$ cat src/rtl/pc_sequencer.sv
// PC sequencing control: selects advance/stall/jump/return each cycle and runs interrupt entry/exit.
// Outputs are combinational from registered state so the PC register samples them on the same edge.
module pc_sequencer #(
  parameter logic [31:0] ISR_ADDR     = 32'h0000_0400,
  parameter int unsigned FLUSH_CYCLES = 3
) (
  input  logic        clk,
  input  logic        rst,
  input  logic        irq_req,
  input  logic        eret,
  input  logic        branch_taken,
  input  logic [31:0] branch_target,
  input  logic        hazard_lu,
  input  logic [31:0] pc,
  output logic        pc_en,
  output logic        pc_load_use,
  output logic        pc_int_nop,
  output logic        pc_jp_success,
  output logic        pc_irq_ret,
  output logic [31:0] pc_new,
  output logic [31:0] epc,
  output logic        in_isr,
  output logic        irq_ack
);

  typedef enum logic [2:0] {
    ST_RUN    = 3'd0,
    ST_DRAIN  = 3'd1,
    ST_VECTOR = 3'd2,
    ST_ISR    = 3'd3,
    ST_RETURN = 3'd4
  } state_t;

  localparam logic [3:0] CNT_LOAD = 4'(FLUSH_CYCLES - 1);

  state_t      state_q, state_d;
  logic [3:0]  cnt_q, cnt_d;
  logic [31:0] epc_q, epc_d;
  logic        in_isr_q, in_isr_d;

  always_comb begin
    state_d       = state_q;
    cnt_d         = cnt_q;
    epc_d         = epc_q;
    in_isr_d      = in_isr_q;
    pc_en         = 1'b0;
    pc_load_use   = 1'b0;
    pc_int_nop    = 1'b0;
    pc_jp_success = 1'b0;
    pc_irq_ret    = 1'b0;
    irq_ack       = 1'b0;
    pc_new        = 32'h0;

    unique case (state_q)
      ST_RUN: begin
        if (branch_taken) begin
          pc_jp_success = 1'b1;
          pc_new        = branch_target;
        end else if (hazard_lu) begin
          pc_load_use = 1'b1;
        end else if (irq_req) begin
          // Recognition cycle counts as the first of the FLUSH_CYCLES+1 nop cycles.
          pc_int_nop = 1'b1;
          epc_d      = pc;
          cnt_d      = CNT_LOAD;
          state_d    = ST_DRAIN;
        end else begin
          pc_en = 1'b1;
        end
      end
      ST_DRAIN: begin
        pc_int_nop = 1'b1;
        if (cnt_q == 4'd0) begin
          state_d = ST_VECTOR;
        end else begin
          cnt_d = cnt_q - 4'd1;
        end
      end
      ST_VECTOR: begin
        pc_jp_success = 1'b1;
        pc_new        = ISR_ADDR;
        irq_ack       = 1'b1;
        in_isr_d      = 1'b1;
        state_d       = ST_ISR;
      end
      ST_ISR: begin
        // No nesting: irq_req is not looked at here; a branch swallows a coincident eret.
        if (branch_taken) begin
          pc_jp_success = 1'b1;
          pc_new        = branch_target;
        end else if (hazard_lu) begin
          pc_load_use = 1'b1;
        end else begin
          pc_en = 1'b1;
          if (eret) begin
            state_d = ST_RETURN;
          end
        end
      end
      ST_RETURN: begin
        pc_irq_ret = 1'b1;
        pc_new     = epc_q;
        in_isr_d   = 1'b0;
        state_d    = ST_RUN;
      end
      default: begin
        state_d = ST_RUN;
      end
    endcase

    if (rst) begin
      pc_en         = 1'b0;
      pc_load_use   = 1'b0;
      pc_int_nop    = 1'b0;
      pc_jp_success = 1'b0;
      pc_irq_ret    = 1'b0;
      irq_ack       = 1'b0;
      pc_new        = 32'h0;
    end
  end

  always_ff @(posedge clk or posedge rst) begin
    if (rst) begin
      state_q  <= ST_RUN;
      cnt_q    <= 4'd0;
      epc_q    <= 32'h0;
      in_isr_q <= 1'b0;
    end else begin
      state_q  <= state_d;
      cnt_q    <= cnt_d;
      epc_q    <= epc_d;
      in_isr_q <= in_isr_d;
    end
  end

  assign epc    = epc_q;
  assign in_isr = in_isr_q;

endmodule

$ cat config.mk
export PLATFORM = ihp-sg13g2
export DESIGN_NAME = pc_sequencer
export DESIGN_NICKNAME = d
export VERILOG_FILES = /design/src/rtl/pc_sequencer.sv
export SDC_FILE = /design/constraint.sdc
export NUM_CORES = 1
export LEC_CHECK = 0
export ABC_AREA = 1
export BUFFER_PORTS_ARGS = -buffer_cell sg13g2_buf_2
export CORE_ASPECT_RATIO = 0.6
export CORE_UTILIZATION = 35
export DETAILED_ROUTE_END_ITERATION = 7
export HOLD_SLACK_MARGIN = 0.12
export PLACE_DENSITY = 0.71
export REMOVE_ABC_BUFFERS = 1
export SLEW_MARGIN = 10
export SYNTH_ARGS = -nofsm -noshare
export SYNTH_HDL_FRONTEND = slang
export SYNTH_SLANG_ARGS = --single-unit
$ cat constraint.sdc
create_clock -name clk -period 1 [get_ports clk]
set_input_delay 0 -clock clk [delete_from_list [all_inputs] [get_ports clk]]
set_output_delay 0 -clock clk [all_outputs]
set_load 0.1 [all_outputs]
Yosys cells after proc, flatten, opt, wreduce, memory -nomap -nowiden
Cells that the tools add are included.
- add/subtract/negate cells: 1
- $mul: 0
- div/mod/pow operators: 0
- order comparisons: 0
- equal/unequal tests: 12
- shifts and indexed selects: 0
- muxes and demuxes: 40
- bitwise logic cells: 2
- reductions and logical operators: 8
- operators with widths (operator ; number):
    32-bit case mux with 3 select lines ; 1
    32-bit 2-to-1 mux ; 2
    3-bit 2-to-1 mux ; 7
    1-bit 2-to-1 mux ; 20
    4-bit 2-to-1 mux ; 4
    2-bit != test, second input constant ; 8
    3-bit case mux with 4 select lines ; 1
    1-bit case mux with 2 select lines ; 4
    4-bit case mux with 2 select lines ; 1
    7-bit AND reduction ; 1
    3-bit by 2-bit equality test with 1-bit output, second input constant ; 2
    5-bit AND reduction ; 1
    4-bit logical NOT ; 1
    4-bit AND reduction ; 1
    2-bit nonzero test ; 2
    4-bit by 1-bit subtractor with 4-bit output, second input constant ; 1
    3-bit by 1-bit equality test with 1-bit output, second input constant ; 1
    3-bit equality test, second input constant ; 1
    3-bit logical NOT ; 1
    1-bit NOT ; 2
    2-bit OR reduction ; 1
- register bits after elaboration: 40
- bits in latches: 0
- bits in writable memories: 0
- memory bits (read-only): 0
- input port bits: 70
- logic and storage cells: 67
- memories kept: 0

Depth between registers and ports, before layout
Gate-level depths: netlist of the first run.
- depth after elaboration: 5
- mapped depth: 7
- mapped depth without buffers: 7

Least setup slack after synthesis of the first run
OpenSTA, ideal clock, no wires.
- kind: input -> output
- start point: input port rst
- end point: output port pc_en
- arrival time: 2.050 ns
- setup slack: -1.050 ns
- stages: 3
- buffers on the path: 0
- path through: inv_1 > nand2_1 > nor4_1
- cells in the longest elaborated chain, start to end: 1
- ends and longest elaborated chain (element ; line ; RTL):
    start: declaration ; 8 ; input logic rst,
    1-bit 2-to-1 mux ; 111 ; if (rst) begin
    end: declaration ; 15 ; output logic pc_en,
Every way passes these cells.

Worst setup path after layout of the first run
- start point: register state_q[2]
- end point: output port pc_new[30]
- cells in the longest elaborated chain, start to end: 4
- elaborated cells between the ends (all ways): 7
- classes of those cells: 3 x eq/ne; 2 x mux; 2 x reduce/logical
- ends and longest elaborated chain (element ; line ; RTL):
    start: declaration ; 36 ; state_t state_q, state_d;
    start signal: assignment ; 129 ; state_q <= state_d;
    3-bit by 2-bit equality test with 1-bit output or 3-bit logical NOT (tied branches) ; 54 ; unique case (state_q)
    2-bit OR reduction (no source line) ; -- ;
    32-bit case mux with 3 select lines * ; 54 ;
    32-bit 2-to-1 mux * ; 111 ;
    end: declaration ; 20 ; output logic [31:0] pc_new,
Every way passes the cells marked *; elsewhere a longest branch is shown, timed or not.

==> results.md, run 1 <==
| Metric | Reported | Unit |
| --- | --- | --- |
| Result of the run | finished with violations | - |
| Failing checks | setup timing | - |
| Effective utilization at floorplan | 36.7 | % |
| Cell area after technology mapping | 4010 | µm² |
| Dominant register cell in the synthesized netlist | sg13g2_dfrbpq_1 | - |
| Metal3 WL post-DR | 7.20 | mm |
| Sink Count | 40 | - |
| Largest net degree at the start of global routing | 9 | - |
| Lkg Pwr | 284 | nW |
| Library cell used as clock root buffer | sg13g2_buf_4 | - |
| Max frequency | 726 | MHz |
| Worst rel slew slack | 89.3 | % |
| Delay of the slowest critical-path stage | 0.24 | ns |
| Category of the worst setup path capture point | output pin | - |
| Design Power | 10.7 | mW |
| Top Family by Delay on Critical Path | buffers and inverters | - |
| Number of core rows | 21 | - |
| CP Buf/Inv Count | 4 | - |
| Area growth syn-to-layout | 110 | % |
| Commonest cells in the netlist | sg13g2_nand2_1, sg13g2_inv_1, sg13g2_o21ai_1, sg13g2_dfrbpq_1, sg13g2_nor2_1 | - |
| Classification of the worst setup path | reg -> out | - |
| H-tree Lvls | 3 | - |
| Worst-case hold slack | 0.198 | ns |
| Metal4 Routed Length | 451 | µm |
| Most frequent cell after synthesis | sg13g2_nand2_1 | - |
| Cells traversed along the worst timing path | inv_4, nand3_1, nand2_1, nand3_1, buf_4, buf_8, o21ai_1, buf_16 | - |
| Wire length after detailed routing | 15.2 | mm |
| Vias in the first global route | 2,842 | - |
| Distinct cell type count of the synthesized netlist | 19 | - |
| Antenna violations before repair | 0 | - |
| Count of vias placed by the detailed router | 2,834 | - |
| Share of layout cells above drive strength 1 | 41.3 | % |
| Post-synthesis cell type with the largest combined area | sg13g2_dfrbpq_1 | - |
| Die footprint | 20,400 | µm² |
| Path type of the worst min-delay path | in -> reg | - |
| Antenna Violating Nets Remaining | 0 | - |
| Via-per-instance ratio | 5.28 | - |
| Total global routing track utilization | 9.34 | % |
| Largest cells by area after synthesis | sg13g2_dfrbpq_1, sg13g2_nand2_1, sg13g2_o21ai_1 | - |
| Portion of netlist area occupied by mux cells | 0 | % |
| Hold Vio Cnt, Final | 0 | - |
| Core area | 10,900 | µm² |
| Mean Syn Cell Area | 13.0 | µm² |
| Global-route wire length before repair | 21.1 | mm |
| Synthesis warning total | 1 | - |
| N_taps | 0 | - |
| Num ports | 141 | - |
| Filler cells | 408 | - |
| CTS clock-pin slew for the worst setup and hold paths | 0.04 | ns |
| Number of DRC markers after the initial detailed-route iteration | 146 | - |
| Clock period minus final worst setup slack | 1.38 | ns |
| Post-DP HPWL | 10.5 | mm |
| Pins over their fanout limit | 0 | - |
| DRT Pass-1 Iters | 4 | - |
| WL Metal2 | 7.52 | mm |
| Die Height | 118 | µm |
| Transition time at the pin with the least slew margin | 0.267 | ns |
| Count of inserted antenna diode cells | 0 | - |
| Fraction of the yosys area taken by sequential cells | 48.8 | % |
| Clock buffer count from CTS | 9 | - |
| Post-synthesis simple-gate area fraction | 21.7 | % |
| RSZ-0062 raised after global routing | true | - |
| Finished Core Util | 77.2 | % |
| Xor/xnor cell area share of the yosys netlist | 0.362 | % |
| Clock network latency to the later pin of the worst-skew pair | 0.23 | ns |
| Final clock skew | 0.00598 | ns |
| Total count of max-transition violations in the final report | 0 | - |
| Critical path startpoint category | flip-flop | - |
| Deepest clock path buffer count | 2 | - |
| Combinational family with the most area after synthesis | simple AND/OR/NAND/NOR gates | - |
| Post-DR wirelength/cell | 28.3 | µm |
| Max Fanout on Critical Path | 8 | - |
| Min-delay src | hazard_lu | - |
| Setup Viol. Count Final | 73 | - |
| Leftover overflow at the end of global routing | 0 | - |
| TritonCTS clock tree | built | - |
| Pwr per Cell Area | 1260 | nW/µm² |
| Cell with the largest stage delay on the worst path | sg13g2_o21ai_1 | - |
| Worst IR Drop VDD | 35,900 | µV |
| Post-detailed-route DRC marker count | 0 | - |
| Post-route clock period utilization | 138 | % |
| Die X-Extent | 173 | µm |
| Global placer's final weighted congestion | 0.602 | - |
| Synthesized-area fraction occupied by ao, oa, aoi and oai cells | 15.4 | % |
| Net total in the final layout | 609 | - |
| Cell Count, Final, Fillers Out | 537 | - |
| Post-synthesis sequential element count | 40 | - |
| Crit path DAT | 1.38 | ns |
| Share of the synthesized area in the top cell type | 48.8 | % |
| Post-route setup slack | -0.377 | ns |
| Reg2reg start | state_q[0] | - |
| Count of port buffers added during placement | 140 | - |
| Critical path startpoint | state_q[2] | - |
| Placed cell count | 476 | - |
| Most Frequent Cell on Critical Path | sg13g2_nand3_1 | - |
| Data required, critical path | 1.00 | ns |
| Maxcap violations | 0 | - |
| Number of instances in the synthesized netlist | 308 | - |
==> worst paths after layout <==
kind                       slack [ns]          to  cells after the start
setup / recovery                -0.38  pc_new[30]                      8
hold / removal                   0.20  state_q[1]                      4
hold reg to reg                  0.28    cnt_q[3]                      2
setup reg to reg                -0.10    cnt_q[0]                      8
min in group asynchronous        0.32     epc[27]                      3
max in group asynchronous        0.24     epc[18]                      5
==> power by group <==
group          internal [mW]  switching, mW
Clock                  0.330          0.350
Sequential              3.17          0.440
Combinational           2.12           4.25
Total                   5.62           5.04
==> sequential cells by signal, summed over array words and instances, names as in the netlist <==
name / flops
epc: 32
cnt_q: 4
state_q: 3
in_isr: 1
==> area by class of cell <==
class / count / area, µm² / share of cell area (%)
timing repair buffer: 235 / 4340 / 51.5
sequential: 40 / 1970 / 23.3
multi-input combinational: 182 / 1610 / 19.0
inverter: 71 / 394 / 4.66
clock buffer: 9 / 131 / 1.55
==> cells by family after synthesis <==
group                  after synthesis
AO/OA/AOI/OAI                       68
XOR/XNOR                             1
buffers and inverters               86
flip-flops                          40
AND/OR/NAND/NOR                    113
==> per-stage QoR <==
stage | area (µm²) | worst slack, ns | setup TNS [ns]
CTS | 7910 | -0.313 | -9.55
floorplan | 3860 | -1.75 | -83.71
global placement | 6890 | -0.0359 | -0.374
finish | 8440 | -0.377 | -12.05
global route | 8440 | -0.447 | -17.12
detailed placement | 6890 | -0.0682 | -1.16
==> placed cells by master, fill, tap and decap left out, drive strengths merged <==
cell type and count:
a21oi 4, and2 1, buf 211, dfrbpq 40, dlygate4sd3 33, inv 71
nand2 82, nand2b 5, nand3 6, nand3b 1, nor2 13, nor3 4
nor4 1, o21ai 64, xnor2 1
==> what timing repair did <==
item | 4_1_cts | 5_1_grt
setup buffers | 9 | 15
setup endpoints to repair | 48 | 77
resized for setup | 45 | 55
pin swaps | 2 | 17
hold buffers | 32 | 1
endpoints found under the hold margin | 32 | 1
==> tightest hold or removal path: stages <==
cell             delay, ns
sg13g2_buf_2          0.08
sg13g2_nor3_1         0.07
sg13g2_nor2_2         0.10
sg13g2_nand2b_1       0.11
==> layer usage <==
metal / part of all wire [%] / GRT usage (%) / vias up
Metal5: 0 / 0 / -
Metal4: 3.0 / 0.0906 / 0
Metal3: 47 / 16.1 / 72
Metal2: 50 / 21.9 / 1331
Metal1: - / - / 1431
(Power assumes the default switching activity.)
==> run 2: changes to the inputs <==
--- a/config.mk
+++ b/config.mk
@@ -8,10 +8,10 @@
 export ABC_AREA = 1
 export BUFFER_PORTS_ARGS = -buffer_cell sg13g2_buf_2
 export CORE_ASPECT_RATIO = 0.6
-export CORE_UTILIZATION = 35
+export CORE_UTILIZATION = 42
 export DETAILED_ROUTE_END_ITERATION = 7
 export HOLD_SLACK_MARGIN = 0.12
-export PLACE_DENSITY = 0.71
+export PLACE_DENSITY = 0.83
 export REMOVE_ABC_BUFFERS = 1
 export SLEW_MARGIN = 10
 export SYNTH_ARGS = -nofsm -noshare
==> run 2 against run 1 <==
Die area down 13%. First-iteration DRC count grew 42%. Largest cell class unchanged. Worst setup slack worse by 0.13 ns. Highest routed layer is now Metal5. Sequential cell count did not move. Register-to-register slack got worse by 0.07 ns. Clock skew increased by 0.0018 ns. Via count rose by 13%. Hold slack got worse by 0.047 ns. Maximum frequency decreased by 8.5%. Combinational power increased by 2%. The run still ends with setup timing unresolved. Non-clock buffer count down 1.
==> results.md, run 2 (synthesis gave the netlist of run 1 again) <==
| Metric | Reported | Unit | Change |
| --- | --- | --- | --- |
| Net total in the final layout | 608 | - | was 609 |
| Non-Filler Cell Area, Final | 8370 | µm² | was 8440 µm² |
| Count of vias placed by the detailed router | 3,201 | - | was 2,834 |
| N_taps | 0 | - | unchanged |
| H-tree Lvls | 3 | - | unchanged |
| RSZ-0062 raised after global routing | true | - | unchanged |
| Vias in the first global route | 2,959 | - | was 2,842 |
| Number of DRC markers after the initial detailed-route iteration | 207 | - | was 146 |
| Number of cells on the worst reg-to-reg path | 8 | - | unchanged |
| Final clock skew | 0.00782 | ns | was 0.00598 ns |
| Cells traversed along the worst timing path | inv_4, nand3_1, nand2_2, nand3_1, buf_8, buf_4, buf_8, o21ai_1, buf_16 | - | was inv_4, nand3_1, nand2_1, nand3_1, buf_4, buf_8, o21ai_1, buf_16 |
| Maxcap violations | 0 | - | unchanged |
| Via-per-instance ratio | 5.97 | - | was 5.28 |
| Proportion of power drawn by flip-flops and latches | 33.5 | % | was 33.9% |
| Placed cell count | 481 | - | was 476 |
| Clock network latency to the later pin of the worst-skew pair | 0.23 | ns | about the same |
| Classification of the worst setup path | reg -> out | - | unchanged |
| Effective utilization at floorplan | 44.4 | % | was 36.7% |
| Transition time at the pin with the least slew margin | 0.334 | ns | was 0.267 ns |
| Post-DP HPWL | 10.5 | mm | about the same |
| Result of the run | finished with violations | - | unchanged |
| Number of core rows | 19 | - | was 21 |
| Die X-Extent | 161 | µm | was 173 µm |
| Worst IR Drop VDD | 48,100 | µV | was 35,900 µV |
| Metal3 capacity usage during global routing | 17.9 | % | was 16.1% |
| Sink Count | 40 | - | unchanged |
| Post-placement worst setup slack | -0.102 | ns | was -0.0682 ns |
| Core area | 9030 | µm² | was 10,900 µm² |
| TritonCTS clock tree | built | - | unchanged |
| Metal3 WL post-DR | 7.75 | mm | was 7.20 mm |
| Antenna Violating Nets Remaining | 0 | - | unchanged |
| Pins over their fanout limit | 0 | - | unchanged |
| Area growth syn-to-layout | 109 | % | was 110% |
| Most Used Layer, Global Route | Metal2 | - | unchanged |
| Crit path DAT | 1.51 | ns | was 1.38 ns |
| Clk pwr share | 6.6 | % | was 6.4% |
| Most frequent cells in the layout | sg13g2_buf_2, sg13g2_inv_1, sg13g2_nand2_1, sg13g2_o21ai_1, sg13g2_buf_16 | - | unchanged |
| Max frequency | 664 | MHz | was 726 MHz |
| Most common library cell in the layout ignoring fill and taps | sg13g2_buf_2 | - | unchanged |
| Antenna violations before repair | 0 | - | unchanged |
| Number of cells traversed by the worst hold path | 4 | - | unchanged |
| Largest net degree at the start of global routing | 9 | - | unchanged |
| Post-DR wirelength/cell | 33.1 | µm | was 28.3 µm |
| Path type of the worst min-delay path | in -> reg | - | unchanged |
| Lkg Pwr | 183 | nW | was 284 nW |
| Total negative slack | -17.14 | ns | was -12.05 ns |
| Metal2 usage in global routing | 29.3 | % | was 21.9% |
| Net Sw Power | 5.25 | mW | was 5.04 mW |
| Delay of the slowest critical-path stage | 0.24 | ns | about the same |
| Max Fanout on Critical Path | 4 | - | was 8 |
| Data required, critical path | 1.00 | ns | about the same |
| Post-route clock period utilization | 151 | % | was 138% |
| Category of the worst setup path capture point | output pin | - | unchanged |
| Post-route setup slack | -0.505 | ns | was -0.377 ns |
| Count of port buffers added during placement | 140 | - | unchanged |
| Failing checks | setup timing | - | unchanged |
| CTS clock-pin slew for the worst setup and hold paths | 0.05 | ns | was 0.04 ns |
| Die Height | 111 | µm | was 118 µm |
| Critical path startpoint category | flip-flop | - | unchanged |
| Pwr per Cell Area | 1300 | nW/µm² | was 1260 nW/µm² |
| Internal | 5.59 | mW | was 5.62 mW |
| GR Metal4 Demand/Resource | 0.773 | % | was 0.0906% |
| Max reg flops | 32 | - | unchanged |
| Global-route wire length before repair | 22.7 | mm | was 21.1 mm |
| Clock buffer count from CTS | 9 | - | unchanged |
| Library cell used as clock root buffer | sg13g2_buf_4 | - | unchanged |
| Total global routing track utilization | 11.6 | % | was 9.34% |
| Wire length after detailed routing | 17.8 | mm | was 15.2 mm |
| Deepest clock path buffer count | 2 | - | unchanged |
| Leftover overflow at the end of global routing | 0 | - | unchanged |
| Total count of max-transition violations in the final report | 0 | - | unchanged |
| Cell with the largest stage delay on the worst path | sg13g2_o21ai_1 | - | unchanged |
| Clock period minus final worst setup slack | 1.51 | ns | was 1.38 ns |
| Num ports | 141 | - | unchanged |
| Setup Viol. Count Final | 77 | - | was 73 |
| Design Power | 10.8 | mW | was 10.7 mW |
| Global placer's final weighted congestion | 0.600 | - | was 0.602 |
| DRT Pass-1 Iters | 4 | - | unchanged |
| Metal4 Routed Length | 1.38 | mm | was 451 µm |
| Cell Count, Final, Fillers Out | 536 | - | was 537 |
| Share of layout cells above drive strength 1 | 42.5 | % | was 41.3% |
| Hold Vio Cnt, Final | 0 | - | unchanged |
| Placed inst area | 6920 | µm² | was 6890 µm² |
| Count of inserted antenna diode cells | 0 | - | unchanged |
| Share of power burned in combinational logic | 59.9 | % | was 59.7% |
| Worst rel slew slack | 86.7 | % | was 89.3% |
| Die footprint | 17,800 | µm² | was 20,400 µm² |
| Post-detailed-route DRC marker count | 0 | - | unchanged |
| WL Metal2 | 8.58 | mm | was 7.52 mm |
| Switching part of the total power | 48.4 | % | was 47.3% |
## run 2: layer usage
layer / share of wire (%) / vias to the layer above
Metal1: - / 1424
Metal2: 48 / 1562
Metal3: 44 / 207
Metal4: 7.7 / 8
Metal5: 0.25 / -
## run 2: layout make-up
type / count / area, µm²
fillers: 188 / 662
multi-input cells: 182 / 1600
clock buffers: 9 / 131
inverters: 71 / 394
repair buffers: 234 / 4280
flip-flops and latches: 40 / 1970
## run 2: power groups by stage
stage / sequential (mW) / combinational (mW) / clock [mW]
after floorplan: 5.61 / 1.61 / 0
after global placement: 3.53 / 5.59 / 0
after detailed placement: 3.57 / 5.71 / 0
after CTS: 3.56 / 6.02 / 0.682
after global routing: 3.70 / 6.71 / 0.776
final: 3.64 / 6.49 / 0.716
## run 2: path summary, 6_finish.rpt
kind,startpoint,endpoint,slack (ns)
max in group asynchronous,rst,epc[3],0.25
worst min register to register,cnt_q[3],cnt_q[3],0.30
worst max register to register,state_q[0],epc[18],-0.17
min in group asynchronous,rst,state_q[1],0.26
worst min-delay path,hazard_lu,state_q[1],0.15
worst max-delay path,state_q[2],pc_new[31],-0.51
## run 2: worst max-delay path, delay by kind of cell, from the launching register on
kind                   cells  cell delay [ns]
AO/OA/AOI/OAI              1             0.24
buffers and inverters      5             0.49
flip-flops                 1             0.20
AND/OR/NAND/NOR            3             0.32
## run 2: through the flow
| step | utilization [%] | hold WS [ns] |
|---|---|---|
| after detailed placement | 76.6 | 0.178 |
| after global placement | 76.6 | 0.176 |
| after floorplan | - | 0.112 |
| final | 92.7 | 0.151 |
| after global routing | 92.7 | 0.136 |
| after CTS | 89.0 | 0.128 |
## run 2: repair_timing
| item | in CTS | in global routing |
|---|---|---|
| hold buffers | 33 | 0 |
| pin swaps | 8 | 15 |
| endpoints found under the setup margin | 50 | 76 |
| setup buffers | 12 | 6 |
| resized for setup | 44 | 37 |
| endpoints found under the hold margin | 33 | 0 |
==> run 3: changes to the inputs <==
--- a/config.mk
+++ b/config.mk
@@ -13,6 +13,7 @@
 export HOLD_SLACK_MARGIN = 0.12
 export PLACE_DENSITY = 0.83
 export REMOVE_ABC_BUFFERS = 1
+export SETUP_SLACK_MARGIN = 0.5
 export SLEW_MARGIN = 10
 export SYNTH_ARGS = -nofsm -noshare
 export SYNTH_HDL_FRONTEND = slang
==> constraint.sdc (replaced) <==
create_clock -name clk -period 1 [get_ports clk]
set_input_delay 0.3 -clock clk [delete_from_list [all_inputs] [get_ports clk]]
set_output_delay 0.3 -clock clk [all_outputs]
set_load 0.1 [all_outputs]
==> run 3 against run 2 <==
The run now fails in 5_1_grt. Area after synthesis unchanged. Synthesized cell count unchanged.
==> results.md, run 3 <==
| Metric | Reported | Unit | Change |
| --- | --- | --- | --- |
| Most frequent cell after synthesis | sg13g2_nand2_1 | - | unchanged |
| Share of the synthesized area in the top cell type | 48.8 | % | unchanged |
| Post-DP HPWL | 11.0 | mm | was 10.5 mm |
| Global placer's final weighted congestion | 0.593 | - | was 0.600 |
| Largest net degree at the start of global routing | 9 | - |  |
| Commonest cells in the netlist | sg13g2_nand2_1, sg13g2_inv_1, sg13g2_o21ai_1, sg13g2_dfrbpq_1, sg13g2_nor2_1 | - | unchanged |
| Combinational family with the most area after synthesis | simple AND/OR/NAND/NOR gates | - | unchanged |
| Mean Syn Cell Area | 13.0 | µm² | unchanged |
| Num ports | 141 | - | unchanged |
| Die X-Extent | 161 | µm | unchanged |
| Number of instances in the synthesized netlist | 308 | - | unchanged |
| Largest cells by area after synthesis | sg13g2_dfrbpq_1, sg13g2_nand2_1, sg13g2_o21ai_1 | - | unchanged |
| Synthesis warning total | 1 | - | unchanged |
| Portion of netlist area occupied by mux cells | 0 | % | unchanged |
| H-tree Lvls | 3 | - | unchanged |
| Post-synthesis sequential element count | 40 | - | unchanged |
| Die Height | 111 | µm | unchanged |
| Clock buffer count from CTS | 9 | - | unchanged |
| Count of port buffers added during placement | 140 | - | unchanged |
| Last stage | 5_1_grt | - |  |
| Number of core rows | 19 | - | unchanged |
| Result of the run | did not finish | - | was finished with violations |
| Deepest clock path buffer count | 2 | - | unchanged |
| Synthesized-area fraction occupied by ao, oa, aoi and oai cells | 15.4 | % | unchanged |
| Sink Count | 40 | - | unchanged |
| Xor/xnor cell area share of the yosys netlist | 0.362 | % | unchanged |
| Post-synthesis cell type with the largest combined area | sg13g2_dfrbpq_1 | - | unchanged |
| Effective utilization at floorplan | 44.4 | % | unchanged |
| Dominant register cell in the synthesized netlist | sg13g2_dfrbpq_1 | - | unchanged |
| Critical endpoint after global-route timing repair | pc_new[27] | - |  |
| Post-synthesis simple-gate area fraction | 21.7 | % | unchanged |
| Type of pin the worst path ends at | primary output | - |  |
| Cts-stage hold buffer count | 0 | - | was 33 |
| Distinct cell type count of the synthesized netlist | 19 | - | unchanged |
| Cell area after technology mapping | 4010 | µm² | unchanged |
| Library cell used as clock root buffer | sg13g2_buf_4 | - | unchanged |
| Err | [ERROR DPL-0038] Utilization greater than 100%, impossible to legalize | - |  |
| Fraction of the yosys area taken by sequential cells | 48.8 | % | unchanged |
==> run 3: cell counts after synthesis <==
No cell type changed its count.
==> run 3: logic make-up after synthesis <==
logic type             Yosys count
AND/OR/NAND/NOR                113
XOR/XNOR                         1
AO/OA/AOI/OAI                   68
buffers and inverters           86
flip-flops                      40
==> run 3: through the flow <==
| stage | cells | area, µm² | setup slack, ns |
|---|---|---|---|
| after CTS | 525 | 8400 | -0.625 |
| after detailed placement | 503 | 7160 | -0.440 |
| after global placement | 503 | 7160 | -0.377 |
| after floorplan | 293 | 3860 | -2.35 |
==> run 3: repair_timing <==
item                                    in CTS
resized for setup                          153
endpoints found under the hold margin        0
setup buffers                               13
endpoints found under the setup margin     151
pin swaps                                   12
==> run 4: changes to the inputs <==
--- a/config.mk
+++ b/config.mk
@@ -7,13 +7,10 @@
 export LEC_CHECK = 0
 export ABC_AREA = 1
 export BUFFER_PORTS_ARGS = -buffer_cell sg13g2_buf_2
-export CORE_ASPECT_RATIO = 0.6
-export CORE_UTILIZATION = 42
+export CORE_UTILIZATION = 40
 export DETAILED_ROUTE_END_ITERATION = 7
-export HOLD_SLACK_MARGIN = 0.12
-export PLACE_DENSITY = 0.83
+export PLACE_DENSITY_LB_ADDON = 0.15
 export REMOVE_ABC_BUFFERS = 1
-export SETUP_SLACK_MARGIN = 0.5
 export SLEW_MARGIN = 10
 export SYNTH_ARGS = -nofsm -noshare
 export SYNTH_HDL_FRONTEND = slang
==> constraint.sdc (replaced) <==
create_clock -name clk -period 1.3 [get_ports clk]
set_input_delay 0.39 -clock clk [delete_from_list [all_inputs] [get_ports clk]]
set_output_delay 0.39 -clock clk [all_outputs]
set_load 0.1 [all_outputs]
==> run 4 against run 3 <==
The flow now finishes, with violations (setup timing).
==> results.md, run 4 (synthesis gave the netlist of run 1 again) <==
| Metric | Reported | Unit | Change |
| --- | --- | --- | --- |
| Post-DR wirelength/cell | 23.0 | µm |  |
| Share of layout cells above drive strength 1 | 42.0 | % |  |
| Max frequency | 572 | MHz |  |
| Finished Core Util | 79.1 | % |  |
| Antenna Violating Nets Remaining | 0 | - |  |
| RSZ-0062 raised after global routing | true | - |  |
| DRT Pass-1 Iters | 4 | - |  |
| Failing checks | setup timing | - |  |
| Lkg Pwr | 230 | nW |  |
| Crit path DAT | 1.36 | ns |  |
| Flop2flop setup slack | -0.34 | ns |  |
| Clock buffer count from CTS | 9 | - | unchanged |
| Library cell used as clock root buffer | sg13g2_buf_4 | - | unchanged |
| Post-route setup slack | -0.449 | ns |  |
| Number of cells on the worst reg-to-reg path | 17 | - |  |
| WL Metal2 | 6.85 | mm |  |
| End of the worst hold path | cnt_q[3] | - |  |
| Most common library cell in the layout ignoring fill and taps | sg13g2_buf_2 | - |  |
| Maxcap violations | 0 | - |  |
| Net total in the final layout | 613 | - |  |
| Core area | 9810 | µm² |  |
| Setup Viol. Count Final | 40 | - |  |
| Worst rel slew slack | 90.9 | % |  |
| Design Power | 7.92 | mW |  |
| Post-DP HPWL | 10.1 | mm | was 11.0 mm |
| Wire length after detailed routing | 12.4 | mm |  |
| Min-delay src | cnt_q[3] | - |  |
| Max Fanout on Critical Path | 5 | - |  |
| Proportion of power drawn by flip-flops and latches | 34.4 | % |  |
| Final clock skew | 0.00174 | ns |  |
| Metal3 WL post-DR | 5.04 | mm |  |
| Clk pwr share | 6.3 | % |  |
| Internal | 4.21 | mW |  |
| N_taps | 0 | - |  |
| Sink Count | 40 | - | unchanged |
| Vias in the first global route | 2,637 | - |  |
| Hold Vio Cnt, Final | 0 | - |  |
| CTS clock-pin slew for the worst setup and hold paths | 0.04 | ns |  |
| Max reg flops | 32 | - |  |
| Placed cell count | 513 | - | was 503 |
| Die X-Extent | 135 | µm | was 161 µm |
| Metal4 Routed Length | 534 | µm |  |
| Worst IR Drop VDD | 18,500 | µV |  |
| Pins over their fanout limit | 0 | - |  |
| Largest net degree at the start of global routing | 9 | - |  |
| Total count of max-transition violations in the final report | 0 | - |  |
| Post-route clock period utilization | 135 | % |  |
| Filler cells | 399 | - |  |
| Total area of sequential cells | 1970 | µm² |  |
| Path type of the worst min-delay path | reg -> reg | - |  |
| Delay of the slowest critical-path stage | 0.21 | ns |  |
| Category of the worst setup path capture point | output pin | - |  |
| Endpoint of the most critical register-to-register path | state_q[1] | - |  |
| Most frequent cells in the layout | sg13g2_buf_2, sg13g2_nand2_1, sg13g2_inv_1, sg13g2_o21ai_1, sg13g2_buf_1 | - |  |
| Classification of the worst setup path | reg -> out | - |  |
| Global-route wire length before repair | 18.0 | mm |  |
| Pwr per Cell Area | 1020 | nW/µm² |  |
| Switching part of the total power | 46.9 | % |  |
| Multi-input gate area in the final layout | 1580 | µm² |  |
| Transition time at the pin with the least slew margin | 0.227 | ns |  |
| Cells traversed along the worst timing path | inv_4, nand3_1, nand2_2, nand3_1, buf_4, buf_1, o21ai_1, buf_16 | - |  |
| Data required, critical path | 0.91 | ns |  |
| Share of power burned in combinational logic | 59.2 | % |  |
| Clock period minus final worst setup slack | 1.75 | ns |  |
| Count of inserted antenna diode cells | 0 | - |  |
| Result of the run | finished with violations | - | was did not finish |
| TritonCTS clock tree | built | - |  |
| Most Frequent Cell on Critical Path | sg13g2_nand3_1 | - |  |
| Post-detailed-route DRC marker count | 0 | - |  |
| Critical path startpoint category | flip-flop | - |  |
| Number of DRC markers after the initial detailed-route iteration | 162 | - |  |
| Effective utilization at floorplan | 40.9 | % | was 44.4% |
| Die footprint | 18,300 | µm² |  |
| H-tree Lvls | 3 | - | unchanged |
| Antenna violations before repair | 0 | - |  |
| Via-per-instance ratio | 4.96 | - |  |
| Count of vias placed by the detailed router | 2,683 | - |  |
| Number of cells traversed by the worst hold path | 2 | - |  |
| Die Height | 135 | µm | was 111 µm |
| Total negative slack | -14.72 | ns |  |
| Deepest clock path buffer count | 2 | - | unchanged |
| Area growth syn-to-layout | 93.4 | % |  |
| Clock network latency to the later pin of the worst-skew pair | 0.22 | ns |  |
| Leftover overflow at the end of global routing | 0 | - |  |
| Total global routing track utilization | 9.11 | % |  |
| Cell Count, Final, Fillers Out | 541 | - |  |
| Reg2reg start | state_q[2] | - |  |
| Num ports | 141 | - | unchanged |
| Uppermost layer routed | Metal4 | - |  |
| Cts-stage hold buffer count | 0 | - | unchanged |
| Global placer's final weighted congestion | 0.500 | - | was 0.593 |
| Count of port buffers added during placement | 140 | - | unchanged |
| Net Sw Power | 3.71 | mW |  |
| Number of core rows | 26 | - | was 19 |
| Cell with the largest stage delay on the worst path | sg13g2_o21ai_1 | - |  |
## run 4: cell type report
cell class | count | area share (%)
repair buffers | 239 | 47.6
flip-flops and latches | 40 | 25.3
multi-input cells | 182 | 20.4
inverters | 71 | 5.05
clock buffers | 9 | 1.68
## run 4: metal layers
metal / track usage [%] / up-vias
Metal5: 0 / -
Metal4: 0.750 / 0
Metal3: 13.6 / 72
Metal2: 23.3 / 1177
Metal1: - / 1434
## run 4: critical path, delay by kind of cell, from the launching register on
family,cells,cell delay [ns]
DFF,1,0.20
buffers and inverters,4,0.41
and+or+nand+nor,3,0.33
AOI/OAI and AO/OA,1,0.21
## run 4: timing repair
action	in CTS	in global routing
setup buffers	19	4
endpoints found under the setup margin	38	52
pin swaps	9	6
gates cloned	0	0
hold endpoints to repair	0	0
gates resized for setup	24	16
## run 4: worst max path at each step
stage	start	end	slack (ns)	cells after the start
after global routing	state_q[2]	pc_new[15]	-0.53	10
after global placement	rst	pc_new[24]	-0.25	9
after detailed placement	rst	pc_new[5]	-0.28	9
after CTS	state_q[2]	pc_new[5]	-0.41	10
after floorplan	rst	pc_new[0]	-2.23	3
final	state_q[2]	pc_new[13]	-0.45	8
## run 4: metrics by stage
| stage | hold slack [ns] | worst slack [ns] | cell area [µm²] |
|---|---|---|---|
| finish | 0.282 | -0.449 | 7760 |
| floorplan | 0.249 | -2.23 | 3860 |
| global placement | 0.262 | -0.250 | 7300 |
| global route | 0.309 | -0.528 | 7760 |
| detailed placement | 0.271 | -0.284 | 7300 |
| CTS | 0.284 | -0.407 | 7650 |
## run 4: power by group through the flow
stage | combinational (mW) | clock [mW] | sequential, mW
6_report | 4.69 | 0.502 | 2.73
5_1_grt | 4.89 | 0.559 | 2.78
4_1_cts | 4.61 | 0.514 | 2.72
3_5_place_dp | 4.49 | 0 | 2.73
3_3_place_gp | 4.42 | 0 | 2.71
2_1_floorplan | 1.24 | 0 | 4.32
